## config.mk

```make
export PLATFORM = asap7
export DESIGN_NAME = cgp_eval_ctrl
export DESIGN_NICKNAME = d
export VERILOG_FILES = /design/src/rtl/cgp_eval_pkg.sv /design/src/rtl/cgp_popcount.sv /design/src/rtl/cgp_eval_ctrl.sv
export SDC_FILE = /design/constraint.sdc
export NUM_CORES = 1
export LEC_CHECK = 0
export BUFFER_PORTS_ARGS = -buffer_cell BUFx2_ASAP7_75t_R
export CAP_MARGIN = 20
export CORE_MARGIN = 2
export CORE_UTILIZATION = 55
export CORNER = WC
export CTS_BUF_LIST = BUFx4_ASAP7_75t_R BUFx8_ASAP7_75t_R BUFx16f_ASAP7_75t_R
export DETAILED_ROUTE_END_ITERATION = 16
export PLACE_DENSITY = 0.87
export REMOVE_ABC_BUFFERS = 1
export SLEW_MARGIN = 20
export SYNTH_ARGS = -nofsm -noshare
export SYNTH_HDL_FRONTEND = slang
export SYNTH_SLANG_ARGS = --single-unit
export TNS_END_PERCENT = 5
```

## constraint.sdc

```tcl
# times in ps, capacitances in fF
create_clock -name clk -period 1541 [get_ports clk]
set_clock_uncertainty 20 [all_clocks]
set_input_delay 77.05 -clock clk [delete_from_list [all_inputs] [get_ports clk]]
set_output_delay 77.05 -clock clk [all_outputs]
set_load 2 [all_outputs]
```

## src/rtl/cgp_eval_pkg.sv

```systemverilog
// Shared types and helpers for the CGP evaluation controller.
// Holds the FSM state encoding, default widths and a saturating accumulator.
package cgp_eval_pkg;

   localparam int VEC_W_DEF = 10;
   localparam int ERR_W     = 14;

   typedef enum logic [2:0] {
      IDLE,
      APPLY,
      SETTLE,
      SAMPLE,
      DONE
   } state_e;

   // Saturating add used by every bit-count accumulator in the block.
   function automatic logic [ERR_W-1:0] sat_add(input logic [ERR_W-1:0] acc,
                                                input logic [ERR_W-1:0] inc);
      logic [ERR_W:0] sum;
      sum = {1'b0, acc} + {1'b0, inc};
      return sum[ERR_W] ? {ERR_W{1'b1}} : sum[ERR_W-1:0];
   endfunction

endpackage

```

## src/rtl/cgp_popcount.sv

```systemverilog
// Parameterised combinational population count.
// Output width is just wide enough to hold W.
module cgp_popcount #(
   parameter int W  = 10,
   parameter int CW = $clog2(W + 1)
) (
   input  logic [W-1:0]  i_vec,
   output logic [CW-1:0] o_count
);

   always_comb begin
      // NOTE: assigning a default first keeps combinational blocks latch-free.
      o_count = '0;
      for (int i = 0; i < W; i++) begin
         o_count = o_count + CW'(i_vec[i]);
      end
   end

endmodule

```

## src/rtl/cgp_eval_ctrl.sv

```systemverilog
// Sequences test vectors through a CGP circuit and counts mismatched output bits.
// Optional toggle counter on the sampled outputs is enabled by CGP_EVAL_TOGGLE_EN.
module cgp_eval_ctrl
   import cgp_eval_pkg::*;
#(
   parameter int SETTLE_W = 8,
   parameter int VEC_W    = VEC_W_DEF
) (
   input  logic                clk,
   input  logic                rst,
   input  logic                start,
   input  logic [VEC_W-1:0]    vec_last,
   input  logic [SETTLE_W-1:0] settle,
   output logic [VEC_W-1:0]    dut_in,
   input  logic [VEC_W-1:0]    dut_out,
   output logic [VEC_W-1:0]    exp_addr,
   input  logic [VEC_W-1:0]    exp_data,
   output logic                busy,
   output logic                done,
   output logic [ERR_W-1:0]    err_count
`ifdef CGP_EVAL_TOGGLE_EN
   ,
   output logic [ERR_W-1:0]    tog_count
`endif
);

   localparam int CNT_W = $clog2(VEC_W + 1);

   state_e              r_state;
   state_e              w_next;
   logic [VEC_W-1:0]    r_idx;
   logic [VEC_W-1:0]    r_last;
   logic [SETTLE_W-1:0] r_settle;
   logic [SETTLE_W-1:0] r_cnt;
   logic [ERR_W-1:0]    r_err;
   logic [CNT_W-1:0]    w_err_bits;

   cgp_popcount #(.W(VEC_W)) u_err_pop (
      .i_vec   (dut_out ^ exp_data),
      .o_count (w_err_bits)
   );

   always_ff @(posedge clk) begin
      // NOTE: sequential state always uses non-blocking assignments.
      if (rst) r_state <= IDLE;
      else     r_state <= w_next;
   end

   always_comb begin
      w_next = r_state;
      case (r_state)
         IDLE:    if (start) w_next = APPLY;
         APPLY:   w_next = (r_settle != '0) ? SETTLE : SAMPLE;
         SETTLE:  if (r_cnt == SETTLE_W'(1)) w_next = SAMPLE;
         SAMPLE:  w_next = (r_idx == r_last) ? DONE : APPLY;
         DONE:    w_next = IDLE;
         default: w_next = IDLE;
      endcase
   end

   // Run parameters are frozen at start so mid-run input changes are harmless.
   always_ff @(posedge clk) begin
      if (rst) begin
         r_idx    <= '0;
         r_last   <= '0;
         r_settle <= '0;
         r_cnt    <= '0;
         r_err    <= '0;
      end else begin
         case (r_state)
            IDLE: begin
               if (start) begin
                  r_idx    <= '0;
                  r_err    <= '0;
                  r_last   <= vec_last;
                  r_settle <= settle;
               end
            end
            APPLY:  r_cnt <= r_settle;
            SETTLE: r_cnt <= r_cnt - SETTLE_W'(1);
            SAMPLE: begin
               r_err <= sat_add(r_err, ERR_W'(w_err_bits));
               if (r_idx != r_last) r_idx <= r_idx + VEC_W'(1);
            end
            default: ;
         endcase
      end
   end

`ifdef CGP_EVAL_TOGGLE_EN
   logic [VEC_W-1:0] r_prev;
   logic             r_first;
   logic [ERR_W-1:0] r_tog;
   logic [CNT_W-1:0] w_tog_bits;

   cgp_popcount #(.W(VEC_W)) u_tog_pop (
      .i_vec   (dut_out ^ r_prev),
      .o_count (w_tog_bits)
   );

   // The first sample of a run has no predecessor, so it only seeds r_prev.
   always_ff @(posedge clk) begin
      if (rst) begin
         r_prev  <= '0;
         r_first <= 1'b1;
         r_tog   <= '0;
      end else if (r_state == IDLE && start) begin
         r_first <= 1'b1;
         r_tog   <= '0;
      end else if (r_state == SAMPLE) begin
         if (!r_first) r_tog <= sat_add(r_tog, ERR_W'(w_tog_bits));
         r_prev  <= dut_out;
         r_first <= 1'b0;
      end
   end

   assign tog_count = r_tog;
`endif

   assign dut_in    = r_idx;
   assign exp_addr  = r_idx;
   assign err_count = r_err;
   assign busy      = (r_state != IDLE);
   assign done      = (r_state == DONE);

endmodule

```

==> results of run 1 <==
==> synthesized netlist by cell type, drive strengths merged <==
cell type	number	area, sq um
AOI211	5	0.875
FA	8	1.63
OAI21	1	0.117
AND3	22	1.97
AOI21	13	1.52
AOI22	1	0.146
AO21	28	2.45
BUF	50	3.83
XOR2	17	2.74
XNOR2	3	0.481
OR3	12	1.05
AO22	8	1.05
INV	57	2.57
OR5	1	0.117
OR2	9	0.787
AND5	3	0.350
AO221	2	0.292
AND4	10	1.04
MAJ	1	0.131
OR4	8	0.816
NOR2	4	0.350
OA31	1	0.219
NAND3	2	0.583
OA21	5	0.510
AND2	10	0.875
DFFHQN	53	15.5
OAI22	2	0.292
AO32	6	0.700
NAND2	18	1.57
OA211	25	2.92
OA22	1	0.146
==> power by group <==
part / internal (mW) / switching, mW
clock: 0.00722 / 0.00937
combinational: 0.0318 / 0.0308
sequential: 0.0444 / 0.00610
total: 0.0834 / 0.0463
==> per-stage QoR <==
stage               cell area [sq um]  utilization  total power [mW]  instances
floorplan                        43.7            -             0.106        336
global placement                 51.3        0.623             0.114        479
detailed placement               51.3        0.623             0.115        479
CTS                              52.1        0.633             0.130        486
global route                     52.1        0.633             0.135        486
finish                           52.1        0.633             0.130        486
==> state kept, by name (all words and copies together) (netlist names) <==
signal     count
dut_in        10
err_count     14
r_state        3
r_cnt          8
r_settle       8
r_last        10
==> placed cells by master, fill, tap and decap left out, types with 8 or more instances in the layout <==
master and n:
AO21x1 28, OR4x1 8, OR2x2 9, OA211x2 25, DFFHQNx1 53, XOR2x2 16, AOI21x1 13, AND3x1 19
AO22x1 8, AND4x1 9, NAND2x1 18, OR3x1 12, FAx1 8, BUFx2 77, INVx1 51, AND2x2 10
==> worst paths after layout <==
path / start / end / slack, ps / cells past startpoint
max: exp_data[0] / err_count[7] / 535 / 19
min: rst / r_cnt[1] / 16 / 2
max reg2reg: r_state[0] / dut_in[3] / 931 / 7
min reg2reg: dut_in[7] / dut_in[7] / 67 / 1
==> routing by layer <==
| metal | wire length (um) | track usage | share of wire | vias up |
|---|---|---|---|---|
| M7 | 0 | 0 | 0 | - |
| M6 | 0 | 0 | 0 | 0 |
| M5 | 54 | 0.0250 | 0.057 | 0 |
| M4 | 126 | 0.0339 | 0.13 | 39 |
| M3 | 428 | 0.123 | 0.45 | 232 |
| M2 | 344 | 0.134 | 0.36 | 1779 |
| M1 | - | - | - | 1339 |
==> cells by family (layout without fill, tap and decap cells) <==
family / Yosys count / in the layout
AO/OA/AOI/OAI: 98 / 98
XOR/XNOR: 20 / 20
adder cells (fa/ha/maj): 9 / 9
buffers and inverters: 107 / 141
flip-flops: 53 / 53
AND/OR/NAND/NOR: 99 / 99
==> layout make-up <==
cell class                 instances  area (sq um)  area share
multi-input combinational        226          25.7       0.494
tap                               66          1.92      0.0370
timing repair buffer              77          5.61       0.108
clock buffer                       7         0.787      0.0151
inverter                          57          2.58      0.0496
sequential                        53          15.5       0.297
==> results.cfg, run 1 <==
[run_status]
status = finished, final reports clean

[clock_tree]
postCtsSetupBuffers = 0
htree_levels = 2
hold_buffers = 0
root_buffer = BUFx4
cts_max_path_buffers = 2
cts_made_buffers = 5
cts.clk_slew.worst_paths_ps = 41
cts_sinks = 53
cts_tree = done
clk_latency_ps = 84
cts_resized = 0

[synthesis]
synth-compound-area-share = 0.236
ys_seq_elements = 53
syn_area_sq_um = 47.6
synth_adder_area_share = 0.0371
synth_warnings = 1
synthesis.instances = 386
yosysSeqAreaShare = 0.325
synth_xor_area_frac = 0.0677
synth_cell_types = 36
avgSynthCellArea_sq_um = 0.123
yosys.area_share.simple = 0.200
synth_comb_area_leader = compound AO/OA/AOI/OAI gates

[sta]
whs_ps = 15.9
slew_headroom = 0.413
maxSlewViolCount = 0
fin_ws_ps = 535
rsz0062_at_grt = no
fmax_mhz = 994
setup_violations = 0
hold_viol_final = 0
post-route-period-util = 0.653
period_minus_slack_ps = 1006
tns_ps = 0
worst_pin_slew_ps = 188

[worst_setup_path]
cp.arrival_ps = 1050
path_cells = BUFx2 -> XOR2x2 -> XOR2x2 -> FAx1 -> INVx1 -> FAx1 -> INVx1 -> FAx1 -> INVx1 -> FAx1 -> INVx1 -> FAx1 -> FAx1 -> INVx2 -> MAJx2 -> OR2x2 -> AOI211x1 -> AND3x1 -> OR4x1
crit_buf_inv = 6
crit_fanout = 10
slowest_stage = FAx1
worst_setup_path_end_kind = flip-flop
cp_slowest_stage_delay_ps = 129
path_class = input port to flip-flop
crit_family = adder cells
cp-start-kind = input port
cpMostUsedCell = FAx1
cp.required_ps = 1585

[global_routing]
grt_max_degree = 33
grt_usage = 0.0645
grt_pass1_vias = 3269
gr-total-overflow = 0
grt_pass1_wl_um = 1550

[placed_design]
port-buffer-count = 76
gp_congestion = 0.555
dp_slack_ps = 445
dp_hpwl_um = 762

[die]
io_pins = 77
core_sq_um = 82.3
dieArea_sq_um = 177
rows = 33
initial_core_util = 0.578
die_x_um = 13.3
die_h_um = 13.3

[flow_run]
maxCapViolCount = 0

[detailed_routing]
drc_errors = 0
wl_um = 954
antenna_left = 0
via_per_inst = 6.97
drt_iter0_markers = 108
wl_per_cell_um = 1.96
via_count = 3389
drtPass1Iterations = 4

[finish]
nets = 469
fillers = 431
drive_above_1_share = 0.398
area_growth_pct = 9.47
antenna_cells = 0

[pwr]
vdd_ir_drop_max_uv = 870
pwr_density_cell_nw_per_um2 = 2500
leakage_nw = 628

[hold_path]
min_path_type = input port to flip-flop
Note: power is estimated with default switching activity, not from simulation.
==> inputs of run 2 (changes only) <==
--- a/config.mk
+++ b/config.mk
@@ -5,6 +5,7 @@
 export SDC_FILE = /design/constraint.sdc
 export NUM_CORES = 1
 export LEC_CHECK = 0
+export ABC_AREA = 1
 export BUFFER_PORTS_ARGS = -buffer_cell BUFx2_ASAP7_75t_R
 export CAP_MARGIN = 20
 export CORE_MARGIN = 2
@@ -12,7 +13,7 @@
 export CORNER = WC
 export CTS_BUF_LIST = BUFx4_ASAP7_75t_R BUFx8_ASAP7_75t_R BUFx16f_ASAP7_75t_R
 export DETAILED_ROUTE_END_ITERATION = 16
-export PLACE_DENSITY = 0.87
+export PLACE_DENSITY = 0.86
 export REMOVE_ABC_BUFFERS = 1
 export SLEW_MARGIN = 20
 export SYNTH_ARGS = -nofsm -noshare
==> constraint.sdc (replaced) <==
# times in ps, capacitances in fF
create_clock -name clk -period 960 [get_ports clk]
set_clock_uncertainty 20 [all_clocks]
set_input_delay 48 -clock clk [delete_from_list [all_inputs] [get_ports clk]]
set_output_delay 48 -clock clk [all_outputs]
set_load 2 [all_outputs]
==> results.cfg, run 2 <==
[pwr]
p_total_mw = 0.172
vdd_ir_drop_max_uv = 919
leakage_nw = 748
pwr_density_cell_nw_per_um2 = 2790

[finish]
drive_above_1_share = 0.370
seq_area_sq_um = 15.5
layout_commonest_cell = BUFx2
nets = 564
multi_input_area_sq_um = 31.8
layout_common_cells = 112 x BUFx2, 58 x INVx1, 53 x DFFHQNx1
largest_reg_flops = 14
area_growth_pct = 14.8
fillers = 451
antenna_cells = 0

[detailed_routing]
drt_iter0_markers = 114
drc_errors = 0
via_count = 3825
wl_um = 1060
wl_per_cell_um = 1.80
via_per_inst = 6.53
antenna_left = 0
drtPass1Iterations = 4

[clock_tree]
cts_resized = 0
root_buffer = BUFx4
hold_buffers = 27
clk_latency_ps = 88
cts.clk_slew.worst_paths_ps = 50
cts_max_path_buffers = 2
cts_sinks = 53
postCtsSetupBuffers = 0
htree_levels = 2
cts_made_buffers = 5
cts_tree = done

[flow_run]
maxCapViolCount = 0

[sta]
hold_viol_final = 0
setup_violations = 0
fin_ws_ps = 54.7
post-route-period-util = 0.943
rsz0062_at_grt = no
period_minus_slack_ps = 905
maxSlewViolCount = 0
fmax_mhz = 1100
worst_pin_slew_ps = 224
slew_headroom = 0.300

[worst_setup_path]
crit_fanout = 4
slowest_stage = FAx1
worst_setup_path_end_kind = flip-flop
cp_slowest_stage_delay_ps = 128
cp.arrival_ps = 945
path_class = input port to flip-flop
cp.required_ps = 1000
path_cells = BUFx2 -> XOR2x2 -> XOR2x2 -> FAx1 -> INVx1 -> FAx1 -> INVx1 -> FAx1 -> INVx1 -> FAx1 -> INVx1 -> FAx1 -> FAx1 -> AOI21x1 -> AOI21x1 -> BUFx6f -> NAND2x1 -> NAND2x1 -> AOI21x1 -> OAI21x1
crit_family = adder cells
cp-start-kind = input port
cpMostUsedCell = FAx1
crit_buf_inv = 6

[synthesis]
yosysMostFrequentCell = INVx1
synth_cell_types = 35
synth_top_cells_by_area = DFFHQNx1 29%, AOI21x1 7.6%, NAND2x1 7.0%
ys_seq_elements = 53
syn_area_sq_um = 53.6
synth_commonest_cells = 58 x INVx1, 53 x DFFHQNx1, 43 x NAND2x1, 35 x AOI21x1, 34 x BUFx2
yosysSeqAreaShare = 0.288
async_flop_share = 0
synthesis.instances = 435
yosysTopAreaCellShare = 0.288
synth_ff_type = DFFHQNx1
synth_warnings = 1
avgSynthCellArea_sq_um = 0.123
post-synth-top-area-cell = DFFHQNx1

[global_routing]
grt_pass1_wl_um = 1720
grt_max_degree = 23
grt_pass1_vias = 3752
grt_usage = 0.0659
gr-total-overflow = 0

[run_status]
status = finished, final reports clean

[die]
dieArea_sq_um = 192
io_pins = 77
die_h_um = 13.9
die_x_um = 13.9
rows = 35
core_sq_um = 92.4
initial_core_util = 0.580

[placed_design]
dp_hpwl_um = 830
port-buffer-count = 76
gp_congestion = 0.572
dp_slack_ps = -42.6

[hold_path]
min_path_type = input port to flip-flop
run 2: cell count changes after synthesis, sizes merged, moves of 11 or more:
| cell | delta |
|---|---|
| NAND2 | +26 |
| AO21 | -15 |
| NAND3 | +11 |
| NOR2 | +28 |
| OAI21 | +21 |
| AOI21 | +22 |
| OA211 | -14 |
run 2: cell type report:
type	count	area share
clock buffers	5	0.00830
clock inverters	3	0.00427
inverters	61	0.0446
multi-input cells	278	0.517
flip-flops and latches	53	0.251
well taps	70	0.0332
repair buffers	116	0.141
run 2: worst register-to-register path, stage delays in order, from the launching register on:
cell and delay [ps]:
DFFHQNx1 118, AND2x2 52, AND3x1 83, INVx2 96, BUFx2 108, NAND2x1 39, OA211x2 44
run 2: through the flow:
| stage | TNS, ps | utilization | cells | hold slack (ps) | area [sq um] |
|---|---|---|---|---|---|
| floorplan | 0 | - | 392 | 19.3 | 50.0 |
| global placement | -38.0 | 0.636 | 551 | 65.7 | 58.8 |
| detailed placement | -389 | 0.636 | 551 | 66.3 | 58.8 |
| CTS | 0 | 0.666 | 586 | 8.72 | 61.5 |
| global route | 0 | 0.666 | 586 | 5.88 | 61.5 |
| finish | 0 | 0.666 | 586 | 9.14 | 61.5 |
run 2: kinds of logic after synthesis:
logic type | Yosys count | synth area share
and+or+nand+nor | 137 | 0.254
buffers and inverters | 104 | 0.118
AOI/OAI and AO/OA | 102 | 0.216
DFF | 53 | 0.288
xor gates and xnor gates | 31 | 0.0931
adders and majority gates | 8 | 0.0305
run 2: power by group:
| part | internal, mW | switching [mW] | total (mW) |
|---|---|---|---|
| Clock | 0.00878 | 0.0175 | 0.0262 |
| Combinational | 0.0343 | 0.0433 | 0.0782 |
| Sequential | 0.0614 | 0.00561 | 0.0672 |
run 2: layer usage:
metal  track usage  wire (um)  share of wire
M6               0          0              0
M4          0.0268        115           0.11
M5          0.0256         63          0.060
M7               0          0              0
M3           0.136        519           0.49
M2           0.133        357           0.34
run 2: path summary, 6_finish.rpt:
kind                            slack, ps   startpoint  cells past startpoint            to
worst min-delay path                    9    settle[0]                      3   r_settle[0]
worst max register to register        382   r_state[2]                      6     r_last[8]
worst min register to register         65  r_settle[4]                      1   r_settle[4]
worst max-delay path                   55   dut_out[0]                     20  err_count[6]
==> inputs of run 3 (changes only) <==
--- a/config.mk
+++ b/config.mk
@@ -5,7 +5,6 @@
 export SDC_FILE = /design/constraint.sdc
 export NUM_CORES = 1
 export LEC_CHECK = 0
-export ABC_AREA = 1
 export BUFFER_PORTS_ARGS = -buffer_cell BUFx2_ASAP7_75t_R
 export CAP_MARGIN = 20
 export CORE_MARGIN = 2
@@ -13,7 +12,7 @@
 export CORNER = WC
 export CTS_BUF_LIST = BUFx4_ASAP7_75t_R BUFx8_ASAP7_75t_R BUFx16f_ASAP7_75t_R
 export DETAILED_ROUTE_END_ITERATION = 16
-export PLACE_DENSITY = 0.86
+export PLACE_DENSITY = 0.87
 export REMOVE_ABC_BUFFERS = 1
 export SLEW_MARGIN = 20
 export SYNTH_ARGS = -nofsm -noshare
==> results.cfg, run 3 (synthesis gave the netlist of run 1 again) <==
[worst_setup_path]
cp-start-kind = input port
crit_start = exp_data[0]
path_cells = BUFx2 -> XOR2x2 -> XOR2x2 -> FAx1 -> INVx1 -> FAx1 -> INVx1 -> FAx1 -> INVx1 -> FAx1 -> INVx1 -> FAx1 -> FAx1 -> INVx2 -> OA21x2 -> OA22x2 -> BUFx6f -> NAND2x1 -> AND5x1 -> OR4x1
cp.required_ps = 1004
r2r_start = r_state[0]
path_class = input port to flip-flop
cp_slowest_stage_delay_ps = 88
slowest_stage = FAx1
cpMostUsedCell = FAx1
worst_setup_path_end_kind = flip-flop
cp.arrival_ps = 929
crit_fanout = 6

[die]
rows = 33
initial_core_util = 0.578
io_pins = 77
core_sq_um = 82.3
dieArea_sq_um = 177
die_h_um = 13.3
die_x_um = 13.3

[flow_run]
maxCapViolCount = 0

[clock_tree]
cts.clk_slew.worst_paths_ps = 43
cts_sinks = 53
cts_tree = done
htree_levels = 2
root_buffer = BUFx4
cts_max_path_buffers = 2
clk_latency_ps = 85
cts_made_buffers = 5

[sta]
period_minus_slack_ps = 885
fmax_mhz = 1130
hold_viol_final = 0
setup_violations = 0
fin_ws_ps = 75.2
slew_headroom = 0.447
tns_ps = 0
whs_ps = 7.75
post-route-period-util = 0.922
rsz0062_at_grt = no
maxSlewViolCount = 0
worst_pin_slew_ps = 177

[finish]
largest_reg_flops = 14
nets = 496
design_area_sq_um = 54.5
seq_area_sq_um = 15.5
area_growth_pct = 14.6
layout_commonest_cell = BUFx2
layout_common_cells = 100 x BUFx2, 53 x DFFHQNx1, 52 x INVx1
antenna_cells = 0
layoutNonFillerInstCount = 514
fillers = 416
multi_input_area_sq_um = 25.7
drive_above_1_share = 0.433

[global_routing]
grt_max_degree = 21
gr-total-overflow = 0
grt_usage = 0.0663
grt_pass1_vias = 3366
grt_pass1_wl_um = 1610

[hold_path]
min_path_type = input port to flip-flop
min-delay-start = rst

[detailed_routing]
wl_per_cell_um = 1.90
via_per_inst = 6.80
antenna_left = 0
wl_um = 977
drtPass1Iterations = 2
via_count = 3495
drc_errors = 0
drt_iter0_markers = 97

[placed_design]
place_inst = 486
place_area_sq_um = 52.0
dp_slack_ps = -70.0
gp_congestion = 0.546
dp_hpwl_um = 776
port-buffer-count = 76

[pwr]
leakage_nw = 674
vdd_ir_drop_max_uv = 2040
pwr_density_cell_nw_per_um2 = 3970

[run_status]
status = finished, final reports clean
## run 3: cell types whose count changed in the layout (fill, tap and decap cells not counted), sizes merged, moves of 14 or more
cell   before  now
NOR2       32    4
NAND2      44   18
AOI21      35   13
OAI21      22    1
AO21       13   28
OA211      11   25
## run 3: routing by layer
metal	track usage	routed length [um]	up-vias
M7	0	0	-
M6	0	0	0
M5	0.0143	32	0
M4	0.0310	108	39
M3	0.132	464	198
M2	0.146	372	1864
M1	-	-	1394
## run 3: report_power, final
group | leakage [nW] | switching, mW | total, mW | internal [mW]
combinational | 516 | 0.0496 | 0.104 | 0.0534
sequential | 140 | 0.00997 | 0.0813 | 0.0712
clock | 18.6 | 0.0159 | 0.0317 | 0.0158
total | 674 | 0.0755 | 0.217 | 0.140
## run 3: final cells by class
cell class,instances,area share
timing repair buffer,104,0.143
clock buffer,8,0.0190
multi-input combinational,226,0.472
tap,66,0.0353
inverter,57,0.0471
sequential,53,0.283
## run 3: critical path: cells and delay by family
family                   cells  cell delay (ps)
AO/OA/AOI/OAI                2               87
XOR/XNOR                     2               96
adder cells (fa/ha/maj)      6              359
buffers and inverters        7              199
AND/OR/NAND/NOR              3              137
## run 3: repair_timing
action | CTS | global route
endpoints found under the setup margin | 0 | 13
hold endpoints to repair | 22 | 0
hold buffers | 19 | 0
setup buffers | 0 | 1
gates resized for setup | 0 | 0
## run 3: stage by stage
step            util  total power [mW]
3_3_place_gp   0.632             0.183
3_5_place_dp   0.632             0.185
2_1_floorplan      -             0.170
4_1_cts        0.662             0.216
6_report       0.663             0.217
5_1_grt        0.663             0.224
## run 3: worst paths after layout
path / cells past startpoint / to / slack [ps]
worst min register to register: 1 / dut_in[7] / 69
worst min-delay path: 3 / r_cnt[1] / 8
worst max register to register: 6 / dut_in[3] / 376
worst max-delay path: 20 / err_count[7] / 75
